## src/rtl/tx_bit_stream.sv

```systemverilog
// Bit-error test link transmitter: preamble, sync word, then FRAMES copies of a UART-loaded pattern.
// Define TX_PREAMBLE_EN to include the alternating preamble ahead of the sync word.
module tx_bit_stream #(
    parameter int unsigned          PATTERN_W    = 32,
    parameter logic [PATTERN_W-1:0] PATTERN_INIT = 32'hDEAD_BEEF,
    parameter int unsigned          SYNC_W       = 16,
    parameter logic [SYNC_W-1:0]    SYNC_WORD    = 16'hF0A5,
    parameter int unsigned          PRE_LEN      = 64,
    parameter int unsigned          FRAMES       = 281250
) (
    input  logic        clk9MHz,
    input  logic        rst,
    input  logic        start,
    input  logic        stop,
    input  logic        cfg_valid,
    input  logic [7:0]  cfg_data,
    output logic        tx_bit_data,
    output logic        tx_active,
    output logic        tx_done,
    output logic [23:0] frame_cnt,
    output logic        cfg_pending
);
    localparam int unsigned BYTES   = PATTERN_W / 8;
    localparam int unsigned BC_W    = (BYTES > 1) ? $clog2(BYTES) : 1;
    localparam int unsigned FRM_W   = (FRAMES > 1) ? $clog2(FRAMES) : 1;
    localparam int unsigned SR_W    = (SYNC_W > PATTERN_W) ? SYNC_W : PATTERN_W;
    localparam int unsigned CNT_MAX = (PRE_LEN > SR_W) ? PRE_LEN : SR_W;
    localparam int unsigned CNT_W   = $clog2(CNT_MAX);

    typedef enum logic [2:0] {
        S_IDLE,
`ifdef TX_PREAMBLE_EN
        S_PRE,
`endif
        S_SYNC,
        S_DATA,
        S_DONE
    } state_e;

    state_e                 state_q, state_d;
    logic [CNT_W-1:0]       cnt_q, cnt_d;
    logic [FRM_W-1:0]       frm_q, frm_d;
    logic [SR_W-1:0]        sr_q, sr_d;
    logic [PATTERN_W-1:0]   active_q, active_d;
    logic [PATTERN_W-1:0]   shadow_q, shadow_d;
    logic [BC_W-1:0]        byte_q, byte_d;
    logic                   pend_q, pend_d;
    logic                   bit_q, bit_d;
    logic                   act_q, act_d;
    logic                   done_q, done_d;
    logic [23:0]            fcnt_q, fcnt_d;
    logic                   frame_commit;
    logic [PATTERN_W-1:0]   next_pat;
    logic [SR_W-1:0]        sync_load;

    // Shift register holds the not-yet-sent bits left-aligned; MSB is the next bit out.
    assign sync_load = {SYNC_WORD[SYNC_W-2:0], {(SR_W-SYNC_W+1){1'b0}}};
    assign next_pat  = pend_q ? shadow_q : active_q;

    always_comb begin
        state_d      = state_q;
        cnt_d        = cnt_q;
        frm_d        = frm_q;
        sr_d         = {sr_q[SR_W-2:0], 1'b0};
        fcnt_d       = fcnt_q;
        bit_d        = 1'b0;
        act_d        = 1'b0;
        done_d       = 1'b0;
        frame_commit = 1'b0;
        unique case (state_q)
            S_IDLE: begin
                if (start && !stop) begin
                    fcnt_d = '0;
                    frm_d  = '0;
                    cnt_d  = '0;
                    act_d  = 1'b1;
`ifdef TX_PREAMBLE_EN
                    state_d = S_PRE;
                    bit_d   = 1'b1;
`else
                    state_d = S_SYNC;
                    bit_d   = SYNC_WORD[SYNC_W-1];
                    sr_d    = sync_load;
`endif
                end
            end
`ifdef TX_PREAMBLE_EN
            S_PRE: begin
                act_d = 1'b1;
                if (cnt_q == CNT_W'(PRE_LEN - 1)) begin
                    state_d = S_SYNC;
                    cnt_d   = '0;
                    bit_d   = SYNC_WORD[SYNC_W-1];
                    sr_d    = sync_load;
                end else begin
                    cnt_d = cnt_q + CNT_W'(1);
                    bit_d = cnt_q[0];
                end
            end
`endif
            S_SYNC: begin
                act_d = 1'b1;
                if (cnt_q == CNT_W'(SYNC_W - 1)) begin
                    state_d = S_DATA;
                    cnt_d   = '0;
                    frm_d   = '0;
                    bit_d   = active_q[PATTERN_W-1];
                    sr_d    = {active_q[PATTERN_W-2:0], {(SR_W-PATTERN_W+1){1'b0}}};
                end else begin
                    cnt_d = cnt_q + CNT_W'(1);
                    bit_d = sr_q[SR_W-1];
                end
            end
            S_DATA: begin
                if (cnt_q == CNT_W'(PATTERN_W - 1)) begin
                    if (frm_q == FRM_W'(FRAMES - 1)) begin
                        state_d = S_DONE;
                        done_d  = 1'b1;
                    end else begin
                        // Frame boundary: the only in-burst point where a pending pattern may take over.
                        act_d        = 1'b1;
                        cnt_d        = '0;
                        frm_d        = frm_q + FRM_W'(1);
                        frame_commit = pend_q;
                        bit_d        = next_pat[PATTERN_W-1];
                        sr_d         = {next_pat[PATTERN_W-2:0], {(SR_W-PATTERN_W+1){1'b0}}};
                    end
                end else begin
                    act_d = 1'b1;
                    cnt_d = cnt_q + CNT_W'(1);
                    bit_d = sr_q[SR_W-1];
                    if (cnt_q == CNT_W'(PATTERN_W - 2) && fcnt_q != '1) begin
                        fcnt_d = fcnt_q + 24'd1;
                    end
                end
            end
            S_DONE: state_d = S_IDLE;
            default: state_d = S_IDLE;
        endcase
        if (stop && state_q != S_IDLE) begin
            state_d      = S_IDLE;
            bit_d        = 1'b0;
            act_d        = 1'b0;
            done_d       = 1'b0;
            fcnt_d       = fcnt_q;
            frame_commit = 1'b0;
        end
    end

    // Pattern loading and commit; a byte completing the pattern wins over a same-cycle commit.
    always_comb begin
        active_d = active_q;
        shadow_d = shadow_q;
        byte_d   = byte_q;
        pend_d   = pend_q;
        if (pend_q && (state_q == S_IDLE || frame_commit)) begin
            active_d = shadow_q;
            pend_d   = 1'b0;
        end
        if (cfg_valid) begin
            shadow_d = (shadow_q << 8) | PATTERN_W'(cfg_data);
            if (byte_q == BC_W'(BYTES - 1)) begin
                byte_d = '0;
                pend_d = 1'b1;
            end else begin
                byte_d = byte_q + BC_W'(1);
            end
        end
    end

    always_ff @(posedge clk9MHz or negedge rst) begin
        if (!rst) begin
            state_q  <= S_IDLE;
            cnt_q    <= '0;
            frm_q    <= '0;
            sr_q     <= '0;
            active_q <= PATTERN_INIT;
            shadow_q <= '0;
            byte_q   <= '0;
            pend_q   <= 1'b0;
            bit_q    <= 1'b0;
            act_q    <= 1'b0;
            done_q   <= 1'b0;
            fcnt_q   <= '0;
        end else begin
            state_q  <= state_d;
            cnt_q    <= cnt_d;
            frm_q    <= frm_d;
            sr_q     <= sr_d;
            active_q <= active_d;
            shadow_q <= shadow_d;
            byte_q   <= byte_d;
            pend_q   <= pend_d;
            bit_q    <= bit_d;
            act_q    <= act_d;
            done_q   <= done_d;
            fcnt_q   <= fcnt_d;
        end
    end

    assign tx_bit_data = bit_q;
    assign tx_active   = act_q;
    assign tx_done     = done_q;
    assign frame_cnt   = fcnt_q;
    assign cfg_pending = pend_q;
endmodule

```

## config.mk

```make
export PLATFORM = ihp-sg13g2
export DESIGN_NAME = tx_bit_stream
export DESIGN_NICKNAME = d
export VERILOG_FILES = /design/src/rtl/tx_bit_stream.sv
export SDC_FILE = /design/constraint.sdc
export NUM_CORES = 1
export LEC_CHECK = 0
export ABC_AREA = 1
export BUFFER_PORTS_ARGS = -buffer_cell sg13g2_buf_2
export CELL_PAD_IN_SITES_DETAIL_PLACEMENT = 2
export CELL_PAD_IN_SITES_GLOBAL_PLACEMENT = 2
export CORE_UTILIZATION = 44
export DETAILED_ROUTE_END_ITERATION = 6
export HOLD_SLACK_MARGIN = 0.15
export MAX_ROUTING_LAYER = Metal4
export PLACE_DENSITY = 0.91
export SYNTH_ARGS = -nofsm -noshare
export SYNTH_HDL_FRONTEND = slang
export SYNTH_SLANG_ARGS = --single-unit
```

## constraint.sdc

```tcl
create_clock -name clk9MHz -period 2.8 [get_ports clk9MHz]
set_input_delay 0 -clock clk9MHz [delete_from_list [all_inputs] [get_ports clk9MHz]]
set_output_delay 0 -clock clk9MHz [all_outputs]
set_load 0.01 [all_outputs]
```

## ihp-sg13g2_excerpts/config.mk

```make
# Some lines of ihp-sg13g2/config.mk
# The design's config.mk overrides what is set with ?=.
export DONT_USE_CELLS += \
sg13g2_lgcp_1 \
sg13g2_sighold \
sg13g2_slgcp_1 \
sg13g2_dfrbp_2
export IO_PLACER_V ?= Metal2
export IO_PLACER_H ?= Metal3
export CORE_MARGIN ?= 17.5
export PLACE_DENSITY ?= 0.65
export MIN_ROUTING_LAYER    ?= Metal2
export MAX_ROUTING_LAYER    ?= Metal5
```

## ihp-sg13g2_excerpts/tech.lef

```lef
# Some lines of ihp-sg13g2/lef/sg13g2_tech.lef
LAYER Metal2
  TYPE ROUTING ;
  DIRECTION VERTICAL ;
  PITCH 0.48 ;
  WIDTH 0.20 ;
END Metal2
LAYER Metal3
  TYPE ROUTING ;
  DIRECTION HORIZONTAL ;
  PITCH 0.42 ;
  WIDTH 0.20 ;
END Metal3
LAYER Metal4
  TYPE ROUTING ;
  DIRECTION VERTICAL ;
  PITCH 0.48 ;
  WIDTH 0.20 ;
END Metal4
LAYER Metal5
  TYPE ROUTING ;
  DIRECTION HORIZONTAL ;
  PITCH 0.42 ;
  WIDTH 0.20 ;
END Metal5
# Some lines of ihp-sg13g2/lef/sg13g2_stdcell.lef
SITE CoreSite
  CLASS CORE ;
  SIZE 0.48 BY 3.78 ;
END CoreSite
```

## ihp-sg13g2_excerpts/setRC.tcl

```tcl
# Some lines of ihp-sg13g2/setRC.tcl
# kohm/um and pF/um, for estimates until the routed wires are extracted.
set_layer_rc -layer Metal2 -resistance 2.53519E-03 -capacitance 1.69121E-04
set_layer_rc -layer Metal3 -resistance 1.54329E-03 -capacitance 1.82832E-04
set_layer_rc -layer Metal4 -resistance 6.31424E-04 -capacitance 1.66454E-04
set_layer_rc -layer Metal5 -resistance 6.84051E-04 -capacitance 8.57431E-05
set_wire_rc -signal -resistance 2.07259E-03 -capacitance 1.73072E-04
set_wire_rc -clock -resistance 2.48603E-03 -capacitance 1.44812E-04
```

## ihp-sg13g2_excerpts/cells.lib

```liberty
/* An excerpt, not the whole library; the values are those that the flow read. Cells: for some kinds
   of gate, the type with the most total area after synthesis of run 1. Some cells of the worst
   setup path after layout of run 1 are included. Delay tables are given for some arcs of that path,
   cut to the rows and columns near its slews and loads. Where several tables fit an arc's edges,
   the slowest sets its delay; tables that set no delay on this path are left out. Everything else
   is left out. */
/* ihp-sg13g2/lib/sg13g2_stdcell_typ_1p20V_25C.lib */
library (sg13g2_stdcell_typ_1p20V_25C) {
  delay_model : table_lookup;
  capacitive_load_unit (1,pf);
  leakage_power_unit : "1pW";
  time_unit : "1ns";
  voltage_unit : "1V";
  nom_temperature : 25;
  nom_voltage : 1.2;
  operating_conditions (sg13g2_stdcell_typ_1p20V_25C) {
    process : 1;
    temperature : 25;
    voltage : 1.2;
  }
  lu_table_template (TIMING_DELAY_7x7ds1) {
    variable_1 : input_net_transition;
    variable_2 : total_output_net_capacitance;
  }
  cell (sg13g2_buf_1) {
    area : 7.2576;
    pin (X) {
      direction : "output";
      function : "A";
      timing () {
        related_pin : "A";
        timing_sense : positive_unate;
        timing_type : combinational;
        cell_rise (TIMING_DELAY_7x7ds1) {
          index_1 ("0.0966, 0.174, 0.3294, 0.6408");
          index_2 ("0.0234, 0.039, 0.0648");
          values ( \
            "0.149228, 0.192875, 0.26469", \
            "0.170779, 0.214343, 0.286279", \
            "0.202704, 0.246186, 0.317797", \
            "0.249008, 0.292117, 0.363637" \
          );
        }
      }
    }
    pin (A) {
      direction : "input";
      capacitance : 0.00226339;
    }
  }
  cell (sg13g2_dfrbpq_1) {
    area : 48.9888;
    cell_leakage_power : 510.516;
    pin (Q) {
      direction : "output";
      function : "IQ";
      timing () {
        related_pin : "CLK";
        timing_sense : non_unate;
        timing_type : rising_edge;
        cell_rise (TIMING_DELAY_7x7ds1) {
          index_1 ("0.0186, 0.0966, 0.174");
          index_2 ("0.001, 0.0234, 0.039");
          values ( \
            "0.156312, 0.221556, 0.264872", \
            "0.193883, 0.259702, 0.303134", \
            "0.219552, 0.28525, 0.328671" \
          );
        }
      }
    }
    pin (CLK) {
      direction : "input";
      capacitance : 0.00276968;
    }
    pin (D) {
      direction : "input";
      capacitance : 0.00141962;
    }
    pin (RESET_B) {
      direction : "input";
      capacitance : 0.00508666;
    }
    ff (IQ,IQN) {
      clear : "RESET_B'";
      clocked_on : "CLK";
      next_state : "D";
    }
  }
  cell (sg13g2_inv_1) {
    area : 5.4432;
    cell_leakage_power : 63.0032;
    pin (Y) {
      direction : "output";
      function : "!(A)";
      timing () {
        related_pin : "A";
        timing_sense : negative_unate;
        timing_type : combinational;
        cell_fall (TIMING_DELAY_7x7ds1) {
          index_1 ("0.0186, 0.0966, 0.174, 0.3294");
          index_2 ("0.001, 0.0234");
          values ( \
            "0.0198838, 0.0721482", \
            "0.0396842, 0.11785", \
            "0.0504068, 0.151895", \
            "0.0639681, 0.20284" \
          );
        }
      }
    }
    pin (A) {
      direction : "input";
      capacitance : 0.00286745;
    }
  }
  cell (sg13g2_nand2_1) {
    area : 7.2576;
    cell_leakage_power : 81.2456;
    pin (Y) {
      direction : "output";
      function : "!(A*B)";
      timing () {
        related_pin : "A";
        timing_sense : negative_unate;
        timing_type : combinational;
        cell_rise (TIMING_DELAY_7x7ds1) {
          index_1 ("0.0966, 0.174");
          index_2 ("0.001, 0.0234");
          values ( \
            "0.0437056, 0.129513", \
            "0.0541793, 0.163308" \
          );
        }
      }
    }
    pin (A) {
      direction : "input";
      capacitance : 0.00288593;
    }
    pin (B) {
      direction : "input";
      capacitance : 0.00297812;
    }
  }
  cell (sg13g2_nor2b_1) {
    area : 9.072;
    pin (Y) {
      direction : "output";
      function : "!(A+!B_N)";
      timing () {
        related_pin : "A";
        timing_sense : negative_unate;
        timing_type : combinational;
        cell_rise (TIMING_DELAY_7x7ds1) {
          index_1 ("0.0186, 0.0966, 0.174");
          index_2 ("0.001, 0.0234");
          values ( \
            "0.035322, 0.168088", \
            "0.0582541, 0.20336", \
            "0.0706163, 0.236802" \
          );
        }
      }
    }
    pin (A) {
      direction : "input";
      capacitance : 0.00292348;
    }
    pin (B_N) {
      direction : "input";
      capacitance : 0.00226593;
    }
  }
  cell (sg13g2_o21ai_1) {
    area : 9.072;
    cell_leakage_power : 126.64;
    pin (Y) {
      direction : "output";
      function : "!((A1+A2)*B1)";
    }
    pin (A1) {
      direction : "input";
      capacitance : 0.00337155;
    }
    pin (A2) {
      direction : "input";
      capacitance : 0.0033406;
    }
    pin (B1) {
      direction : "input";
      capacitance : 0.00320963;
    }
  }
  cell (sg13g2_xor2_1) {
    area : 14.5152;
    pin (X) {
      direction : "output";
      function : "(A^B)";
      timing () {
        related_pin : "B";
        timing_sense : positive_unate;
        timing_type : combinational;
        when : "!A";
        cell_fall (TIMING_DELAY_7x7ds1) {
          index_1 ("0.0966, 0.174, 0.3294");
          index_2 ("0.001, 0.0234");
          values ( \
            "0.112178, 0.174534", \
            "0.133433, 0.197358", \
            "0.163567, 0.230612" \
          );
        }
      }
    }
    pin (A) {
      direction : "input";
      capacitance : 0.00574527;
    }
    pin (B) {
      direction : "input";
      capacitance : 0.00513561;
    }
  }
}
```

Word-level counts from Yosys, hierarchy flattened. Cells that the tools add are included.

Flip-flop bits (word level): 154. Input bits: 13. Output and inout bits: 28. Logic and storage cells: 99.

Add/subtract/negate cells: 4. Equality and inequality tests: 19. Multiplexer cells: 48. Bitwise operators: 2. Reduce and logical (&&, ||, !) cells: 14.

Operators with widths (count): 2-to-1 mux 32 bit (5); one-hot mux 32 bit (3 select lines) (1); 2-to-1 mux 19 bit (4); 2-to-1 mux 24 bit (3); one-hot mux 19 bit (3 select lines) (1); one-hot mux 24 bit (2 select lines) (1); bitwise OR 32 x 8 -> 32 bit (1); adder 24 x 1 -> 24 bit, second input constant (1); 2-to-1 mux 6 bit (4); inequality test 24 bit, second input constant (1); adder 19 x 1 -> 19 bit, second input constant (1); equality test 19 bit, second input constant (1); 2-to-1 mux 1 bit (19); one-hot mux 6 bit (3 select lines) (1); 2-to-1 mux 3 bit (5); inequality test 3 bit, second input constant (5); equality test 6 x 5 -> 1 bit, second input constant (2); inequality test 2 bit, second input constant (6); AND reduction 5 bit (2); one-hot mux 3 bit (3 select lines) (1); adder 6 x 1 -> 6 bit, second input constant (1); equality test 6 x 4 -> 1 bit, second input constant (1); one-hot mux 1 bit (3 select lines) (2); nonzero test 3 bit (2); 13 further kinds (16).

Longest topological paths before layout. Gate-level depths: netlist of run 1.

Word-level depth: 10. Gate-level depth with buffers: 14. Gate-level depth less buffers: 14.

Least setup slack after synthesis of run 1. No wires, ideal clock.

Path kind: register to register. Start: register fcnt_q[0] (netlist: frame_cnt[0]). End: register fcnt_q[9] (netlist: frame_cnt[9]). Setup time: 0.116 ns. Arrival time: 1.459 ns. Data required time: 2.684 ns. Path slack: 1.225 ns. Cell stages (with the launch flop): 14. Buffers on the path: 1. Period minus slack after synthesis: 1.575 ns. Cells stage by stage: dfrbpq_1 > nand2_2 > nor3_2 > nand4_1 > nor3_2 > nand3_1 > nor2b_2 > nand3_1 > nand3_1 > nand2_1 > nand2_2 > buf_8 > nand2_2 > nand2_2.

Word-level cells in the longest chain between the ends: 4. Elaborated cells on any way between the ends: 8. Those cells by class: add/sub (1); eq/ne (2); mux (3); reduce/logical (2).

RTL lines: start, declared (line 51) `logic [23:0] fcnt_q, fcnt_d;`; start signal, assigned (line 197) `fcnt_q <= fcnt_d;`; adder 24 x 1 -> 24 bit / inequality test 24 bit (equally long branches) (line 133, 132); 2-to-1 mux 24 bit / logical AND 1 bit (equally long branches) (line 132) `if (cnt_q == CNT_W'(PATTERN_W - 2) && fcnt_q != '1) begin`; 2-to-1 mux 24 bit / inequality test 2 bit (equally long branches); one-hot mux 24 bit (2 select lines) / AND reduction 5 bit (equally long branches).

Parallel ways exist; a longest one is shown, timed or not. The select of a mux whose other input is x is not followed. A chain may end at the register's enable or synchronous reset.

Worst setup path after layout of run 1.
Start: register cnt_q[0]. End: register frm_q[14].

Word-level cells in the longest chain between the ends: 3. Elaborated cells on any way between the ends: 5. Those cells by class: eq/ne (4); reduce/logical (1).

RTL lines: start, declared (line 41) `logic [CNT_W-1:0] cnt_q, cnt_d;`; start signal, assigned (line 187) `cnt_q <= cnt_d;`; equality test 6 x 5 -> 1 bit / equality test 6 x 4 -> 1 bit (equally long branches) (line 115, 103); inequality test 2 bit (no line); AND reduction 5 bit (no line) *; end signal, assigned (line 188) `frm_q <= frm_d;`; end, declared (line 42) `logic [FRM_W-1:0] frm_q, frm_d;`.

Every way passes the cells marked *; elsewhere a longest branch is shown, timed or not.

Cells and area after synthesis of run 1, for the excerpt's cell types.
Instances and area: dfrbpq_1 (count 152, total area 7446.3 um^2); o21ai_1 (count 97, total area 880.0 um^2); nand2_1 (count 104, total area 754.8 um^2); inv_1 (count 85, total area 462.7 um^2); buf_1 (count 22, total area 159.7 um^2); nor2b_1 (count 9, total area 81.6 um^2); xor2_1 (count 2, total area 29.0 um^2); other types (22) (count 299, total area 3009.0 um^2); all cells (count 770, total area 12823.1 um^2).

Slew, load and delay along the final worst setup path of run 1. Extracted parasitics: loads include the wires, and delays are computed at the effective capacitance, not at the whole load.

Path kind: register to register. Clock arrival at the launching flip-flop: 0.3710 ns.

Arc by arc: dfrbpq_1 (arc CLK -> Q, edge in and out rise -> rise, input wire delay 0.0000 ns, slew at the input 0.0286 ns, fanout 5, load capacitance 0.0229 pF, arc delay 0.2248 ns); nand2_1 (arc B -> Y, edge in and out rise -> fall, input wire delay 0.0002 ns, slew at the input 0.0994 ns, fanout 2, load capacitance 0.0101 pF, arc delay 0.1033 ns); nor2b_1 (arc A -> Y, edge in and out fall -> rise, input wire delay 0.0001 ns, slew at the input 0.0746 ns, fanout 2, load capacitance 0.0138 pF, arc delay 0.1325 ns); nand2_1 (arc A -> Y, edge in and out rise -> fall, input wire delay 0.0002 ns, slew at the input 0.1337 ns, fanout 2, load capacitance 0.0110 pF, arc delay 0.1139 ns); nor2_1 (arc B -> Y, edge in and out fall -> rise, input wire delay 0.0002 ns, slew at the input 0.0898 ns, fanout 2, load capacitance 0.0110 pF, arc delay 0.1204 ns); inv_1 (arc A -> Y, edge in and out rise -> fall, input wire delay 0.0001 ns, slew at the input 0.1139 ns, fanout 2, load capacitance 0.0121 pF, arc delay 0.0834 ns); nor2_1 (arc B -> Y, edge in and out fall -> rise, input wire delay 0.0001 ns, slew at the input 0.0612 ns, fanout 4, load capacitance 0.0274 pF, arc delay 0.2098 ns); nand2_2 (arc B -> Y, edge in and out rise -> fall, input wire delay 0.0001 ns, slew at the input 0.2365 ns, fanout 3, load capacitance 0.0247 pF, arc delay 0.1520 ns); nand2_1 (arc A -> Y, edge in and out fall -> rise, input wire delay 0.0006 ns, slew at the input 0.1086 ns, fanout 1, load capacitance 0.0110 pF, arc delay 0.0853 ns); nand2_1 (arc A -> Y, edge in and out rise -> fall, input wire delay 0.0002 ns, slew at the input 0.0758 ns, fanout 8, load capacitance 0.0541 pF, arc delay 0.2794 ns); inv_1 (arc A -> Y, edge in and out fall -> rise, input wire delay 0.0015 ns, slew at the input 0.3093 ns, fanout 8, load capacitance 0.0533 pF, arc delay 0.3150 ns); buf_1 (arc A -> X, edge in and out rise -> rise, input wire delay 0.0004 ns, slew at the input 0.2629 ns, fanout 8, load capacitance 0.0454 pF, arc delay 0.2498 ns); nand4_1 (arc B -> Y, edge in and out rise -> fall, input wire delay 0.0007 ns, slew at the input 0.1903 ns, fanout 1, load capacitance 0.0078 pF, arc delay 0.1786 ns); xor2_1 (arc B -> X, edge in and out fall -> fall, input wire delay 0.0001 ns, slew at the input 0.1528 ns, fanout 1, load capacitance 0.0058 pF, arc delay 0.1412 ns); nor2_1 (arc B -> Y, edge in and out fall -> rise, input wire delay 0.0000 ns, slew at the input 0.0745 ns, fanout 1, load capacitance 0.0040 pF, arc delay 0.0710 ns).

Arrival time: 2.8359 ns. Data required time: 3.0458 ns. Path slack: 0.2099 ns.

==> results of run 1 <==
## metrics by stage
step / std cells / cell area [sq um] / setup slack (ns) / hold slack (ns) / power, mW
3_3_place_gp: 842 / 13320 / 0.7125 / 0.1547 / 4.596
3_5_place_dp: 842 / 13320 / 0.5623 / 0.1608 / 4.694
4_1_cts: 913 / 15100 / 0.3520 / 0.1665 / 7.297
2_1_floorplan: 770 / 12820 / 1.225 / 0.09701 / 4.346
6_report: 913 / 15100 / 0.2099 / 0.1865 / 7.382
5_1_grt: 913 / 15100 / 0.06871 / 0.1773 / 7.610
## logic make-up (layout without fill, tap and decap cells)
family                 Yosys count  count (layout)  synth area share, %
XOR/XNOR                         2               2               0.2264
AND/OR/NAND/NOR                321             321                22.12
flip-flops                     152             152                58.07
AO/OA/AOI/OAI                  173             173                12.88
multiplexers                     3               3               0.4245
buffers and inverters          119             262                6.282
## worst max-delay path, cell delays in order, from the launching register on
cell	delay (ns)
dfrbpq_1	0.22
nand2_1	0.10
nor2b_1	0.13
nand2_1	0.11
nor2_1	0.12
inv_1	0.08
nor2_1	0.21
nand2_2	0.15
nand2_1	0.09
nand2_1	0.28
inv_1	0.31
buf_1	0.25
nand4_1	0.18
xor2_1	0.14
nor2_1	0.07
## state kept, by name (all words and copies together), names as in the netlist
| signal | flops |
|---|---|
| state_q | 2 |
| frame_cnt | 24 |
| tx_bit_data | 1 |
| tx_active | 1 |
| byte_q | 2 |
| cfg_pending | 1 |
| shadow_q | 32 |
| sr_q | 31 |
| cnt_q | 6 |
| frm_q | 19 |
| active_q | 32 |
| tx_done | 1 |
## worst paths after layout
kind / slack [ns] / depth (start not counted) / to / from
max: 0.21 / 14 / frm_q[14] / cnt_q[0]
min: 0.19 / 4 / shadow_q[4] / cfg_data[4]
max reg2reg: 0.21 / 14 / frm_q[14] / cnt_q[0]
min reg2reg: 0.29 / 1 / sr_q[4] / active_q[3]
max in group asynchronous: 1.56 / 6 / shadow_q[5] / rst
min in group asynchronous: 0.25 / 2 / frm_q[7] / rst
## power groups by stage
stage          clock, mW  combinational [mW]  sequential [mW]
2_1_floorplan          0               0.662             3.68
3_3_place_gp           0               0.866             3.73
3_5_place_dp           0               0.945             3.75
4_1_cts             2.51                1.04             3.74
5_1_grt             2.63                1.19             3.79
6_report            2.54                1.09             3.76
## metal layers
| layer | up-vias | global-route usage (%) | part of all wire [%] |
|---|---|---|---|
| Metal4 | 0 | 0.2413 | 3.0 |
| Metal1 | 2951 | - | - |
| Metal5 | - | - | 0 |
| Metal3 | 165 | 15.51 | 39 |
| Metal2 | 3291 | 31.45 | 58 |
## final cells by class
cell class | instances | area (sq um) | area share, %
timing repair buffer | 120 | 1071 | 7.090
clock inverter | 8 | 43.55 | 0.2884
multi-input combinational | 499 | 4572 | 30.28
clock buffer | 49 | 1504 | 9.962
inverter | 85 | 462.7 | 3.064
sequential | 152 | 7446 | 49.32
## what timing repair did
item / 4_1_cts / 5_1_grt
hold buffers: 14 / 0
endpoints found under the hold margin: 44 / 0
setup buffers: 0 / 0
## cell usage in the layout, fill, tap and decap left out, drive strengths merged, types with 14 or more instances in the layout
cell	n
nand2	170
a21oi	43
inv	93
a22oi	29
o21ai	97
dlygate4sd3	14
nor3	25
nor2	63
dfrbpq	152
buf	155
nand3	24
==> flow_summary.json, run 1 <==
{
  "status": "complete, but fails checks",
  "violations": "fanout limit",
  "io_buffers": 40,
  "drc": 0,
  "synth_top_cells_by_area": "dfrbpq_1 58%, o21ai_1 6.9%, nand2_1 5.9%, nand2_2 5.6%, inv_1 3.6%",
  "cts.reportedPaths.clkPinSlew_ns": 0.03,
  "cts_tree": "built",
  "fillers": 1695,
  "grt_pass1_vias": 6874,
  "arrival_ns": 2.84,
  "ys_ff_latch": 152,
  "clockPowerShare_pct": 34.4,
  "cts_resized": 0,
  "rows": 44,
  "grt_max_degree": 17,
  "drv_fanout": 1,
  "clock-sinks": 152,
  "drtAntennaViolNets": 0,
  "max_slew.worst_pin.slew_ns": 0.4124,
  "ys_top_cells_by_count": "152 x dfrbpq_1, 104 x nand2_1, 97 x o21ai_1",
  "vias_per_cell": 7.018,
  "wl_metal4_microns": 1089,
  "htree_levels": 5,
  "die-area_sq_mm": 0.04232,
  "seq_power_share_pct": 50.9,
  "yosysTopAreaCell": "dfrbpq_1",
  "fin_crit_ns": 2.590,
  "core_area_sq_mm": 0.02834,
  "p_leak_nw": 914.6,
  "combPwrFrac_pct": 14.7,
  "die_w_microns": 205.7,
  "slew_headroom_pct": 83.55,
  "grt_first_pass_wirelength_microns": 54450,
  "clockBufferDepth": 3,
  "dr_wl_metal3_microns": 14000,
  "place_hpwl_microns": 20380,
  "io_pins": 41,
  "antenna_cells": 0,
  "crit_fanout": 8,
  "antenna_found_initial": 0,
  "ys_seq_area_share_pct": 58.07,
  "fmax_mhz": 386.1,
  "ys.flop_type": "dfrbpq_1",
  "start_util_pct": 45.25,
  "drv_slew": 0,
  "wl_microns": 35780,
  "crit_path_end_kind": "flop",
  "cts-root-buf": "buf_8",
  "vias": 6407,
  "yosys_warnings": 1,
  "setup_violations": 0,
  "clk_latency_ns": 0.37,
  "grtUsageTotal_pct": 15.72,
  "timing.final.crit_share_pct": 92.50,
  "synthMostInstantiatedCell": "dfrbpq_1",
  "synth_nets": 783,
  "synth.distinct_cells": 29,
  "setup_tns_ns": 0,
  "taps": 0,
  "max-vdd-ir-drop_mv": 9.107,
  "cp-start-kind": "flop",
  "grt-ovfl-total": 0,
  "post-route-util_pct": 53.28,
  "cp.required_ns": 3.05,
  "p_sw_share_pct": 24.97,
  "drive_above_1_share_pct": 18.51,
  "syn_inst": 770,
  "rsz0062_at_grt": "false",
  "critPathKind": "reg -> reg",
  "drv_cap": 0,
  "dr.pass1.iters": 5,
  "cellPowerDensity_mw_per_mm2": 488.9,
  "p_sw_mw": 1.843,
  "yosysTopAreaCellShare_pct": 58.07,
  "synth_area_sq_mm": 0.01282,
  "areaGrowthSynthToFinish_pct": 17.74,
  "worstHoldPathType": "in -> reg",
  "cts_buffers": 49,
  "place_congestion": 0.5695,
  "wire_per_inst_microns": 39.19,
  "die_h_microns": 205.7,
  "routedLengthmetal2_microns": 20690,
  "avgSynthCellArea_sq_um": 16.65,
  "p_int_mw": 5.537,
  "skew_ns": 0.007934,
  "hold_violations": 0,
  "nets": 920,
  "dr.first_iter.drc_count": 404
}
Power figures use the tool's default switching activity.
==> run 2: changes to the inputs <==
Settings changed: BUFFER_PORTS_ARGS -buffer_cell sg13g2_buf_2 to -buffer_cell sg13g2_buf_1, CORE_UTILIZATION 44 to 45, CTS_BUF_LIST set to sg13g2_buf_8, PLACE_DENSITY 0.91 to 0.93.
==> run 2 against run 1 <==
Effect of this change:
- the flow still finishes with violations (fanout limit)
- clock power is 18% lower
- register-to-register slack got worse by 0.098 ns
- non-clock buffer count increased by 8
- hold slack better by 0.045 ns
- routed wire length grew 6.8%
- setup slack got worse by 0.098 ns
- clock skew grew 0.0037 ns
- cell count grew 0.88%
==> flow_summary.json, run 2 (same netlist as run 1, synthesis figures left out) <==
{
  "cts_tree": "built",
  "cts_resized": 0,
  "path_depth": 13,
  "place_inst": 845,
  "crit_family": "simple AND/OR/NAND/NOR gates",
  "rows": 44,
  "grt-ovfl-total": 0,
  "grt_first_pass_wirelength_microns": 57770,
  "violations": "fanout limit",
  "clock-sinks": 152,
  "nets": 928,
  "arrival_ns": 2.88,
  "final_cells": 921,
  "wl_microns": 38220,
  "fin_hold_ws_ns": 0.2318,
  "fmax_mhz": 372.1,
  "rr_startpoint": "frame_cnt[0]",
  "drv_fanout": 1,
  "clk_latency_ns": 0.31,
  "cts-root-buf": "buf_8",
  "rsz0062_at_grt": "false",
  "cts_buffers": 49,
  "grtUsageTotal_pct": 17.07,
  "vias_per_cell": 7.311,
  "cellPowerDensity_mw_per_mm2": 472.2,
  "die-area_sq_mm": 0.04154,
  "critPathKind": "reg -> reg",
  "final_cell_mix": "152 x dfrbpq_1, 111 x buf_1, 104 x nand2_1",
  "cts.reportedPaths.clkPinSlew_ns": 0.03,
  "endpoint": "frame_cnt[23]",
  "crit_chain": "nand2_2, nor3_2, nand4_1, nor3_2, nand3_1, nor2b_2, nand3_1, nand3_1, a21oi_2, buf_1, buf_1, nand2b_1, nand2_2",
  "place_congestion": 0.5653,
  "drv_slew": 0,
  "cp-start-kind": "flop",
  "status": "complete, but fails checks",
  "antenna_cells": 0,
  "dr.first_iter.drc_count": 461,
  "critPathSlowestCell": "nand4_1",
  "worst-path-buf-inv": 2,
  "drtAntennaViolNets": 0,
  "taps": 0,
  "p_leak_nw": 907.3,
  "drv_cap": 0,
  "io_pins": 41,
  "wl_metal4_microns": 2274,
  "dr.pass1.iters": 4,
  "hold_violations": 0,
  "dr_wl_metal3_microns": 14540,
  "grt_pass1_vias": 7025,
  "cp.required_ns": 2.99,
  "crit_path_max_incr_delay_ns": 0.28,
  "die_w_microns": 203.8,
  "fin_crit_ns": 2.688,
  "grt_max_degree": 17,
  "crit_fanout": 7,
  "timing.final.crit_share_pct": 95.99,
  "reg2reg_slack_ns": 0.11,
  "crit_path_end_kind": "flop",
  "path_common_cell": "nand3_1",
  "drive_above_1_share_pct": 14.12,
  "areaGrowthSynthToFinish_pct": 15.07,
  "clockBufferDepth": 3,
  "routedLengthmetal2_microns": 21410,
  "slew_headroom_pct": 81.13,
  "final_common_cell": "dfrbpq_1",
  "antenna_found_initial": 0,
  "htree_levels": 5,
  "setup_tns_ns": 0,
  "critPathLaunch": "frame_cnt[0]",
  "core_area_sq_mm": 0.02802,
  "skew_ns": 0.01165,
  "largestRegisters": "active_q x32, shadow_q x32, sr_q x31",
  "worstHoldPathType": "in -> reg",
  "io_buffers": 40,
  "setup_violations": 0,
  "start_util_pct": 45.77,
  "reg2reg_depth": 13,
  "r2r-end": "frame_cnt[23]",
  "place_hpwl_microns": 20780,
  "drc": 0,
  "vias": 6733,
  "wire_per_inst_microns": 41.50,
  "max-vdd-ir-drop_mv": 25.42,
  "max_slew.worst_pin.slew_ns": 0.4733,
  "die_h_microns": 203.8
}
-- run 2: cell type report --
type                    count  area [sq um]
flip-flops and latches    152          7446
clock buffers              49          1156
multi-input cells         499          4572
clock inverters             8         43.55
repair buffers            128          1076
fillers                  1686         13270
inverters                  85         462.7
-- run 2: per-layer routing --
metal   GRT usage [%]  share of wire, %  up-vias
Metal4         0.9530               5.9        0
Metal5              -                 0        -
Metal2          34.41                56     3480
Metal1              -                 -     2960
Metal3          16.12                38      293
-- run 2: how the worst min path moves through the flow --
stage / start / end / slack [ns] / depth (start not counted)
6_report: cfg_data[7] / shadow_q[7] / 0.23 / 4
5_1_grt: cfg_data[7] / shadow_q[7] / 0.22 / 4
4_1_cts: cfg_data[4] / shadow_q[4] / 0.21 / 4
3_5_place_dp: cfg_data[7] / shadow_q[7] / 0.17 / 3
3_3_place_gp: cfg_data[7] / shadow_q[7] / 0.16 / 3
2_1_floorplan: rst / active_q[0] / 0.1 / 0
-- run 2: power breakdown --
group | switching, mW | internal, mW
Combinational | 0.823 | 0.289
Clock | 0.797 | 1.29
Sequential | 0.222 | 3.54
-- run 2: timing repair --
item,CTS,global route
hold endpoints to repair,21,0
endpoints found under the setup margin,0,13
setup buffers,0,3
hold buffers,16,0
-- run 2: metrics by stage --
| stage | util, % | cell area (sq um) | worst slack, ns | power [mW] |
|---|---|---|---|---|
| finish | 52.66 | 14760 | 0.1124 | 6.968 |
| global route | 52.66 | 14760 | 0.04583 | 7.188 |
| CTS | 52.58 | 14730 | 0.2041 | 6.849 |
| detailed placement | 47.37 | 13270 | 0.5290 | 4.706 |
| global placement | 47.37 | 13270 | 0.7019 | 4.593 |
| floorplan | - | 12820 | 1.225 | 4.346 |
-- run 2: worst min-delay path, stage by stage --
cell and delay (ns):
dlygate4sd3_1 0.36, buf_1 0.07, nand2_1 0.04, o21ai_1 0.04
==> run 3: changes to the inputs <==
Settings changed: ABC_AREA 1 to unset, CORE_UTILIZATION 45 to 47.
==> run 3 against run 2 <==
Effect of this change:
- the run still ends with fanout limit unresolved
- flip-flop and latch count unchanged
- routed wire length is 15% higher
- critical path depth fell by 5
- clock-buffer cell count is the same
- critical path type unchanged
- highest routed layer unchanged
==> flow_summary.json, run 3 <==
{
  "vias": 7889,
  "antenna_found_initial": 0,
  "final_cell_mix": "152 x dfrbpq_1, 139 x buf_1, 92 x nand3_1",
  "slew_headroom_pct": 75.85,
  "cts_buffers": 49,
  "fin_hold_ws_ns": 0.2470,
  "crit_path_end_kind": "flop",
  "rows": 46,
  "ys_seq_area_share_pct": 50.39,
  "vias_per_cell": 8.243,
  "place_congestion": 0.5684,
  "reg2reg_depth": 8,
  "fillers": 1819,
  "yosysTopAreaCellShare_pct": 50.39,
  "holdPathStages": 3,
  "clk_latency_ns": 0.32,
  "io_buffers": 40,
  "drv_cap": 0,
  "fin_crit_ns": 2.280,
  "ys_top_cells_by_count": "152 x dfrbpq_1, 92 x nand3_1, 67 x o21ai_1",
  "reg2reg_slack_ns": 0.52,
  "largestRegisters": "active_q x32, shadow_q x32, sr_q x31",
  "grt-ovfl-total": 0,
  "crit_fanout": 8,
  "place_hpwl_microns": 25560,
  "p_leak_nw": 980.8,
  "areaGrowthSynthToFinish_pct": 10.40,
  "setup_violations": 0,
  "max_slew.worst_pin.slew_ns": 0.6055,
  "rr_startpoint": "frm_q[0]",
  "io_pins": 41,
  "grt_max_degree": 17,
  "taps": 0,
  "critPathKind": "reg -> reg",
  "wire_per_inst_microns": 45.93,
  "clock-sinks": 152,
  "cts-root-buf": "buf_8",
  "drc": 0,
  "dr.pass1.iters": 6,
  "yosys_warnings": 1,
  "violations": "fanout limit",
  "ys.flop_type": "dfrbpq_1",
  "die_w_microns": 212.3,
  "cp-start-kind": "flop",
  "rsz0062_at_grt": "false",
  "drtAntennaViolNets": 0,
  "drv_fanout": 1,
  "cts_setup_buffers": 0,
  "htree_levels": 5,
  "r2r-end": "active_q[7]",
  "wl_microns": 43950,
  "setup_tns_ns": 0,
  "worstHoldStart": "cfg_data[5]",
  "grt_pass1_vias": 7849,
  "dr.first_iter.drc_count": 627,
  "max-vdd-ir-drop_mv": 6.995,
  "drive_above_1_share_pct": 8.464,
  "arrival_ns": 2.45,
  "cp.required_ns": 2.97,
  "ys_ff_latch": 152,
  "synth_nets": 842,
  "die_h_microns": 212.3,
  "grtUsageTotal_pct": 17.97,
  "final_common_cell": "dfrbpq_1",
  "status": "complete, but fails checks",
  "cts.reportedPaths.clkPinSlew_ns": 0.03,
  "yosysTopAreaCell": "dfrbpq_1",
  "clockBufferDepth": 3,
  "synth.distinct_cells": 34,
  "syn_inst": 829,
  "synthMostInstantiatedCell": "dfrbpq_1",
  "worstHoldPathType": "in -> reg",
  "antenna_cells": 0,
  "timing.final.crit_share_pct": 81.42,
  "avgSynthCellArea_sq_um": 17.82,
  "skew_ns": 0.01208,
  "die-area_sq_mm": 0.04508,
  "start_util_pct": 48.11,
  "holdPathEnd": "shadow_q[5]",
  "cellPowerDensity_mw_per_mm2": 397.0,
  "cts_tree": "built",
  "synth_top_cells_by_area": "dfrbpq_1 50%, mux2_1 7.4%, nand3_1 5.6%, o21ai_1 4.1%, nand4_1 3.4%",
  "hold_violations": 0,
  "fmax_mhz": 438.7,
  "drv_slew": 0,
  "grt_first_pass_wirelength_microns": 66000,
  "core_area_sq_mm": 0.03071,
  "nets": 964,
  "synth_area_sq_mm": 0.01478
}
[run 3: changes by cell type in the layout (fill, tap and decap cells not counted), sizes merged, moves of 19 or more]
cell    delta
a221oi    +23
a22oi     -22
and2      +26
and3      +30
buf       +27
inv       -50
mux2      +57
nand2    -137
nand3     +68
nand3b    +21
nand4     +37
nor2      -19
o21ai     -30
[run 3: worst max path at each step]
stage	start	end	slack, ns	depth (start not counted)
floorplan	frame_cnt[12]	frame_cnt[3]	1.43	8
global placement	state_q[1]	sr_q[9]	0.91	7
detailed placement	frm_q[0]	active_q[7]	0.80	8
CTS	frm_q[0]	active_q[7]	0.63	8
global route	frm_q[0]	active_q[7]	0.43	8
finish	frm_q[0]	active_q[7]	0.52	8
[run 3: where the power goes]
group / total, mW / internal, mW / switching (mW)
registers: 3.65 / 3.43 / 0.218
clock network: 2.09 / 1.29 / 0.796
logic: 0.742 / 0.309 / 0.433
[run 3: critical path, stage by stage (launching register included)]
cell	delay (ns)
dfrbpq_1	0.27
nand2b_1	0.14
nor4_2	0.33
nand3_1	0.46
buf_1	0.25
buf_1	0.20
buf_1	0.20
a221oi_1	0.21
a21oi_2	0.07
[run 3: layout make-up]
cell class / instances / area, sq um / share of cell area, %
Timing Repair Buffer: 152 / 1221 / 7.485
Clock buffer: 49 / 1156 / 7.085
Sequential cell: 152 / 7446 / 45.65
Multi-Input combinational cell: 561 / 6256 / 38.35
Inverter: 35 / 190.5 / 1.168
Clock inverter: 8 / 43.55 / 0.2669
[run 3: per-stage QoR]
step	utilization, %	worst slack, ns	instance area (sq um)	power, mW	instances
after floorplan	-	1.428	14780	4.032	829
after global placement	48.52	0.9065	14900	4.206	887
after detailed placement	48.52	0.7997	14900	4.283	887
after CTS	53.11	0.6310	16310	6.395	957
after global routing	53.11	0.4276	16310	6.645	957
final	53.11	0.5203	16310	6.476	957
[run 3: repair_timing]
item,in CTS,in global routing
endpoints found under the hold margin,20,0
resized for setup,0,0
hold buffers,13,0
[run 3: cell families (layout without fill, tap and decap cells)]
| group | after synthesis | after routing | synth area share (%) |
|---|---|---|---|
| flip-flops | 152 | 152 | 50.39 |
| XOR/XNOR | 5 | 5 | 0.4912 |
| AO/OA/AOI/OAI | 142 | 142 | 10.58 |
| AND/OR/NAND/NOR | 354 | 354 | 23.90 |
| buffers and inverters | 116 | 244 | 7.269 |
| multiplexers | 60 | 60 | 7.368 |
[run 3: metal layers]
layer   GRT usage, %  routed length, microns  vias up
Metal5             -                       0        -
Metal2         36.54                   24080     4102
Metal3         16.13                   16180      418
Metal1             -                       -     3369
Metal4         1.776                    3698        0
